**config.mk**
```make
export PLATFORM = asap7
export DESIGN_NAME = bmem_arbiter
export DESIGN_NICKNAME = d
export VERILOG_FILES = /design/src/rtl/bmem_arbiter.sv
export SDC_FILE = /design/constraint.sdc
export NUM_CORES = 2
export LEC_CHECK = 0
export BUFFER_PORTS_ARGS = -buffer_cell BUFx2_ASAP7_75t_R
export CAP_MARGIN = 15
export CORE_UTILIZATION = 45
export CORNER = TC
export CTS_CLUSTER_SIZE = 24
export DETAILED_ROUTE_END_ITERATION = 8
export MAX_ROUTING_LAYER = M5
export PLACE_DENSITY = 0.79
export SLEW_MARGIN = 20
export SYNTH_ARGS = -nofsm -noshare
export SYNTH_HDL_FRONTEND = slang
export SYNTH_SLANG_ARGS = --single-unit
```
**constraint.sdc**
```tcl
# times in ps, capacitances in fF
create_clock -name clk -period 462 [get_ports clk]
set_input_delay 92.4 -clock clk [delete_from_list [all_inputs] [get_ports clk]]
set_output_delay 92.4 -clock clk [all_outputs]
set_load 2 [all_outputs]
```
**src/rtl/bmem_arbiter.sv**
```systemverilog
// Shares the single banked-memory port between icache, dcache and prefetcher:
// serialises 256-bit lines into 64-bit bursts and routes read returns by address.
module bmem_arbiter (
    input  logic         clk,
    input  logic         rst,

    input  logic [31:0]  i_addr,
    input  logic         i_read,
    output logic [255:0] i_rdata,
    output logic         i_resp,

    input  logic [31:0]  d_addr,
    input  logic         d_read,
    input  logic         d_write,
    input  logic [255:0] d_wdata,
    output logic [255:0] d_rdata,
    output logic         d_resp,

    input  logic [31:0]  p_addr,
    input  logic         p_read,
    output logic [255:0] p_rdata,
    output logic         p_resp,

    output logic [31:0]  bmem_addr,
    output logic         bmem_read,
    output logic         bmem_write,
    output logic [63:0]  bmem_wdata,
    input  logic         bmem_ready,
    input  logic [31:0]  bmem_raddr,
    input  logic [63:0]  bmem_rdata,
    input  logic         bmem_rvalid
);

    localparam int unsigned LINE_BEATS = 4;
    localparam logic [1:0]  LAST_BEAT  = 2'(LINE_BEATS - 1);
    localparam int unsigned SI = 0;
    localparam int unsigned SD = 1;
    localparam int unsigned SP = 2;

    typedef enum logic [1:0] {S_IDLE, S_PEND, S_ISSUED, S_RESP} slot_e;
    typedef enum logic [2:0] {B_IDLE, B_RD, B_WR0, B_WR1, B_WR2, B_WR3} bus_e;

    slot_e        slot_st   [3];
    logic [31:0]  slot_addr [3];
    logic [1:0]   slot_cnt  [3];
    logic [191:0] slot_buf  [3];
    logic         resp_q    [3];
    logic [255:0] rdata_q   [3];

    bus_e        bus_st;
    logic [1:0]  rd_slot;
    logic        rr_d;

    logic [31:0] req_addr [3];
    logic [2:0]  req_rd;
    logic [2:0]  req_any;
    logic [31:0] ret_addr;
    logic        unused_bits;

    logic [2:0]  cand;
    logic [2:0]  piggy;
    logic [2:0]  grantable;
    logic        wr_hazard;
    logic        bus_free;
    logic        gnt_valid;
    logic [1:0]  gnt_slot;
    logic        gnt_wr;

    assign ret_addr    = {bmem_raddr[31:5], 5'd0};
    assign unused_bits = ^{i_addr[4:0], d_addr[4:0], p_addr[4:0], bmem_raddr[4:0]};

    assign i_resp  = resp_q[SI];
    assign d_resp  = resp_q[SD];
    assign p_resp  = resp_q[SP];
    assign i_rdata = rdata_q[SI];
    assign d_rdata = rdata_q[SD];
    assign p_rdata = rdata_q[SP];

    always_comb begin
        req_addr[SI] = {i_addr[31:5], 5'd0};
        req_addr[SD] = {d_addr[31:5], 5'd0};
        req_addr[SP] = {p_addr[31:5], 5'd0};
        req_rd       = {p_read, d_read, i_read};
        req_any      = {p_read, d_read | d_write, i_read};
    end

    always_comb begin
        cand      = '0;
        piggy     = '0;
        grantable = '0;
        wr_hazard = 1'b0;
        gnt_valid = 1'b0;
        gnt_slot  = 2'(SI);
        gnt_wr    = 1'b0;
        for (int unsigned s = 0; s < 3; s++) begin
            cand[s] = req_any[s] && (slot_st[s] == S_IDLE);
        end
        // Piggyback only onto a slot that has not yet seen (or is not now seeing) beat 0.
        for (int unsigned s = 0; s < 3; s++) begin
            for (int unsigned o = 0; o < 3; o++) begin
                if (slot_st[o] == S_ISSUED && slot_addr[o] == req_addr[s] &&
                    slot_cnt[o] == 2'd0 && !(bmem_rvalid && ret_addr == slot_addr[o]) &&
                    req_rd[s] && cand[s]) begin
                    piggy[s] = 1'b1;
                end
            end
        end
        for (int unsigned o = 0; o < 3; o++) begin
            if ((slot_st[o] == S_ISSUED || slot_st[o] == S_PEND) &&
                slot_addr[o] == req_addr[SD]) begin
                wr_hazard = 1'b1;
            end
        end
        grantable     = cand & ~piggy;
        grantable[SD] = grantable[SD] && !(d_write && wr_hazard);
        bus_free      = (bus_st == B_IDLE) || (bus_st == B_RD && bmem_ready);
        if (bus_free) begin
            if (grantable[SD] && (rr_d || !grantable[SI])) begin
                gnt_valid = 1'b1;
                gnt_slot  = 2'(SD);
                gnt_wr    = d_write;
            end else if (grantable[SI]) begin
                gnt_valid = 1'b1;
                gnt_slot  = 2'(SI);
            end else if (grantable[SP]) begin
                gnt_valid = 1'b1;
                gnt_slot  = 2'(SP);
            end
        end
    end

    always_ff @(posedge clk) begin
        if (rst) begin
            for (int unsigned s = 0; s < 3; s++) begin
                slot_st[s]   <= S_IDLE;
                slot_addr[s] <= '0;
                slot_cnt[s]  <= '0;
                slot_buf[s]  <= '0;
                resp_q[s]    <= 1'b0;
                rdata_q[s]   <= '0;
            end
            bus_st     <= B_IDLE;
            rd_slot    <= '0;
            rr_d       <= 1'b1;
            bmem_addr  <= '0;
            bmem_read  <= 1'b0;
            bmem_write <= 1'b0;
            bmem_wdata <= '0;
        end else begin
            for (int unsigned s = 0; s < 3; s++) begin
                resp_q[s] <= 1'b0;
                case (slot_st[s])
                    S_IDLE: begin
                        if (piggy[s]) begin
                            slot_st[s]   <= S_ISSUED;
                            slot_addr[s] <= req_addr[s];
                            slot_cnt[s]  <= '0;
                        end
                    end
                    S_ISSUED: begin
                        if (bmem_rvalid && ret_addr == slot_addr[s]) begin
                            slot_cnt[s] <= slot_cnt[s] + 2'd1;
                            if (slot_cnt[s] == LAST_BEAT) begin
                                slot_st[s] <= S_RESP;
                                resp_q[s]  <= 1'b1;
                                rdata_q[s] <= {bmem_rdata, slot_buf[s]};
                            end else begin
                                case (slot_cnt[s])
                                    2'd0:    slot_buf[s][63:0]    <= bmem_rdata;
                                    2'd1:    slot_buf[s][127:64]  <= bmem_rdata;
                                    default: slot_buf[s][191:128] <= bmem_rdata;
                                endcase
                            end
                        end
                    end
                    S_RESP:  slot_st[s] <= S_IDLE;
                    default: ;
                endcase
            end

            case (bus_st)
                B_RD: begin
                    if (bmem_ready) begin
                        slot_st[rd_slot]  <= S_ISSUED;
                        slot_cnt[rd_slot] <= '0;
                        bmem_read         <= 1'b0;
                        bus_st            <= B_IDLE;
                    end
                end
                B_WR0: if (bmem_ready) begin bus_st <= B_WR1; bmem_wdata <= d_wdata[127:64];  end
                B_WR1: if (bmem_ready) begin bus_st <= B_WR2; bmem_wdata <= d_wdata[191:128]; end
                B_WR2: if (bmem_ready) begin bus_st <= B_WR3; bmem_wdata <= d_wdata[255:192]; end
                B_WR3: begin
                    if (bmem_ready) begin
                        bus_st      <= B_IDLE;
                        bmem_write  <= 1'b0;
                        slot_st[SD] <= S_RESP;
                        resp_q[SD]  <= 1'b1;
                    end
                end
                default: ;
            endcase

            // A grant overrides the idle transition of a read accepted this cycle.
            if (gnt_valid) begin
                slot_st[gnt_slot]   <= S_PEND;
                slot_addr[gnt_slot] <= req_addr[gnt_slot];
                bmem_addr           <= req_addr[gnt_slot];
                if (gnt_wr) begin
                    bus_st     <= B_WR0;
                    bmem_write <= 1'b1;
                    bmem_wdata <= d_wdata[63:0];
                end else begin
                    bus_st    <= B_RD;
                    bmem_read <= 1'b1;
                    rd_slot   <= gnt_slot;
                end
                if (gnt_slot != 2'(SP)) begin
                    rr_d <= (gnt_slot == 2'(SI));
                end
            end
        end
    end

endmodule

```
==> results.md <==
- Syn avg cell area: 0.1314 µm²
- Starting density of the core: 45.33%
- CTS Buffer Depth: 3
- Cell Chain, Critical Path: XNOR2x2 > OR5x1 > OR5x1 > OR5x1 > AO32x1 > OA211x2 > OR4x1 > BUFx6f > BUFx12f > BUFx12f > OR2x2 > OA211x2
- FP Rows: 170
- Primary FF master, synth: DFFHQNx1
- Result of the run: finished, violations left
- Worst reg2reg path startpoint: slot_addr[2][15]
- Cell family contributing the most delay on the critical path: simple AND/OR/NAND/NOR gates
- Cell mode on critical path: OR5x1
- Fill count: 9362
- Length of the first detailed-routing pass in iterations: 8
- Die Wd: 48.20 µm
- Maximum number of pins on one net before global-route repair: 159
- Weighted congestion at the end of routability-driven global placement: 0.8249
- Number of inserted diodes: 0
- CTS HTree Levels: 3
- Final Total Pwr: 10.75 mW
- Root buffer cell: BUFx16f
- Clock Pin Slew Worst Setup and Hold Paths: 21 ps
- Actual slew at the worst max-slew pin: 268.0 ps
- Number of stages on the worst setup path: 12
- Final critical-path setup slack: -66.95 ps
- Via count: 76240
- Final Slew Violations: 0
- Clock Sink Count: 1539
- Maximum clock skew at final layout: 17.95 ps
- Fraction of layout instances using a drive strength above 1: 34.15%
- Average via count per standard cell: 8.090
- Critical path capture point type: flop
- Area of all placed cells without fillers: 1176 µm²
- Cell depth of the worst flop-to-flop path: 12
- Post-place instance area: 1095 µm²
- Average routed wire per standard cell: 3.325 µm
- GR Util All Layers: 19.59%
- Leading cell type in the layout, fill and taps excluded: DFFHQNx1
- Critical Path Start Type: flop
- Violated checks: negative setup slack
- Source-to-sink clock delay at the later pin of the worst-skew pair: 107 ps
- End of the worst register-to-register path: bmem_wdata[1]
- Critical setup path kind: flop to flop
- Max FO, Critical Path: 8
- Worst hold-check path type: input port to flop
- Leakage power summed over all cells: 1251 nW
- Die Footprint: 2323 µm²
- Antenna Violating Nets Remaining: 0
- Setup_tns: -55361 ps
- First-pass GRT wire length: 42620 µm
- Final Hold Violating Endpoints: 0
- IO Count: 1325
- Number of violations of the max-capacitance limit: 0
- Slew headroom: 16.25%
- Setup slack, reg-to-reg: -67 ps
- Count of input and output buffers: 1299
- Worst hold path stage count: 2
- Number of distinct library cells after synthesis: 50
- Number of nets in the final layout: 9393
- Worst slack at placement: -102.0 ps
- Final cell utilization of the core: 55.49%
- Post-synthesis sequential area ratio: 46.72%
- Startpoint of the most critical hold path: bmem_rdata[0]
- Slowest cell delay on critical path: 62 ps
- Clock tree from TritonCTS: built
- TritonCTS buffer count: 81
- Via count of the first global-routing pass: 67030
- Total grt overflow: 0
- Final setup violation count: 1487
- Final wirelength: 31340 µm
- Worst voltage drop across the vdd grid: 0.005191 V
- Fraction of registers with async set/reset: 0%
- Max Fclk: 1891 MHz
- Violation count after the first detailed-route iteration: 2073
- DPL Wire Length: 23570 µm
- Number of synthesized register bits: 1539
- Remaining DRCs: 0
- Area delta synth->final: 22.42%
- Arrival time at the worst endpoint: 619 ps
- Library cell contributing the largest single delay on the critical path: OR5x1
- CP Data Required Time: 552 ps
- CP Buf/Inv Count: 3
- Core Area: 2119 µm²
- Leading cell types in the layout, fill and taps excluded: DFFHQNx1, BUFx2, INVx1, AO21x1, OR3x1
- Gate count of the mapped netlist: 7310
- Setup repair after global routing missed its margin: true
- Cell area after synthesis: 960.6 µm²
- Min Clock Period, post-route: 529.0 ps
- Pwr/cell area: 9144 nW/µm²
- Die Y: 48.20 µm
- Final critical-path share of the clock period: 114.5%
- Worst hold path endpoint: slot_buf[2][64]
- Yosys warning total: 1
synthesized netlist by cell type (32+ instances only):
cell type / number / area (µm²)
AO21x1: 874 / 76.46
INVx1: 1087 / 47.55
XOR2x2: 141 / 22.61
AND4x1: 57 / 5.817
AND3x1: 98 / 8.573
BUFx2: 504 / 36.74
OR4x1: 38 / 3.878
NOR2x1: 576 / 50.39
AND5x1: 32 / 3.732
XNOR2x2: 90 / 14.43
AO221x1: 92 / 13.41
AND2x2: 367 / 32.11
OR3x1: 726 / 63.51
OAI21x1: 578 / 67.42
NAND2x1: 61 / 5.336
OA211x2: 71 / 8.281
AO32x1: 74 / 8.631
AO22x1: 45 / 5.905
DFFHQNx1: 1539 / 448.8
metrics by stage:
stage               instances  hold WS (ps)
floorplan                7314         50.17
global placement         9111         51.40
detailed placement       9111         51.59
CTS                      9324        0.7653
global route             9424         7.256
finish                   9424         18.48
logic make-up (layout without fill, tap and decap cells):
family                    count (synthesis)  in the layout  share of synthesized area (%)
other                                     1              5                       0.004554
and+or+nand+nor                        2019           2025                          18.86
AOI/OAI and AO/OA                      1874           1874                          21.01
DFF                                    1539           1539                          46.72
buffers and inverters                  1636           3314                          9.367
xor gates and xnor gates                241            241                          4.039
sequential cells by signal, summed over array words and instances (netlist names), 2 cells and up:
register / count
slot_st: 6
rd_slot: 2
slot_addr: 81
resp_q: 3
slot_cnt: 6
slot_buf: 576
bmem_addr: 27
rdata_q: 768
bmem_wdata: 64
bus_st: 3
power breakdown:
| group | total [mW] | switching [mW] | leakage [nW] | internal (mW) |
|---|---|---|---|---|
| combinational | 2.86 | 1.36 | 844 | 1.49 |
| clock | 3.44 | 1.41 | 69.2 | 2.02 |
| sequential | 4.46 | 0.180 | 338 | 4.28 |
| total | 10.8 | 2.96 | 1250 | 7.79 |
worst max-delay path by stage:
stage | startpoint | endpoint | slack (ps)
CTS | slot_addr[2][31] | slot_addr[0][5] | -46
global route | slot_addr[2][9] | bmem_addr[6] | -61
floorplan | bmem_raddr[28] | slot_addr[0][20] | -33
global placement | bmem_raddr[17] | bmem_wdata[1] | -103
finish | slot_addr[2][15] | bmem_wdata[1] | -67
detailed placement | bmem_raddr[17] | bmem_wdata[1] | -102
area by class of cell:
cell class	count	area, µm²	area share [%]
clock buffer	127	41.66	3.542
timing repair buffer	2083	194.9	16.58
tie	5	0.2187	0.01860
tap	426	12.42	1.056
sequential	1539	448.9	38.17
multi-input combinational	4140	427.5	36.35
inverter	1087	47.57	4.046
clock inverter	17	2.756	0.2343
routing by layer:
layer / part of all wire, % / global-route usage [%] / vias to the layer above / wire (µm)
M7: 0 / - / - / 0
M6: 0 / - / 0 / 0
M5: 6.4 / 5.418 / 0 / 2005
M4: 16 / 6.604 / 1583 / 5069
M3: 47 / 30.55 / 7474 / 14780
M2: 30 / 31.21 / 39920 / 9487
M1: - / - / 27270 / -
what timing repair did:
item | CTS | global route
resized for setup | 165 | 173
setup endpoints to repair | 1459 | 1485
pin swaps | 41 | 142
hold buffers | 2 | 0
setup buffers | 39 | 58
hold endpoints to repair | 2 | 0
cloned | 28 | 49
No activity file was read; power rests on OpenSTA's default activity.
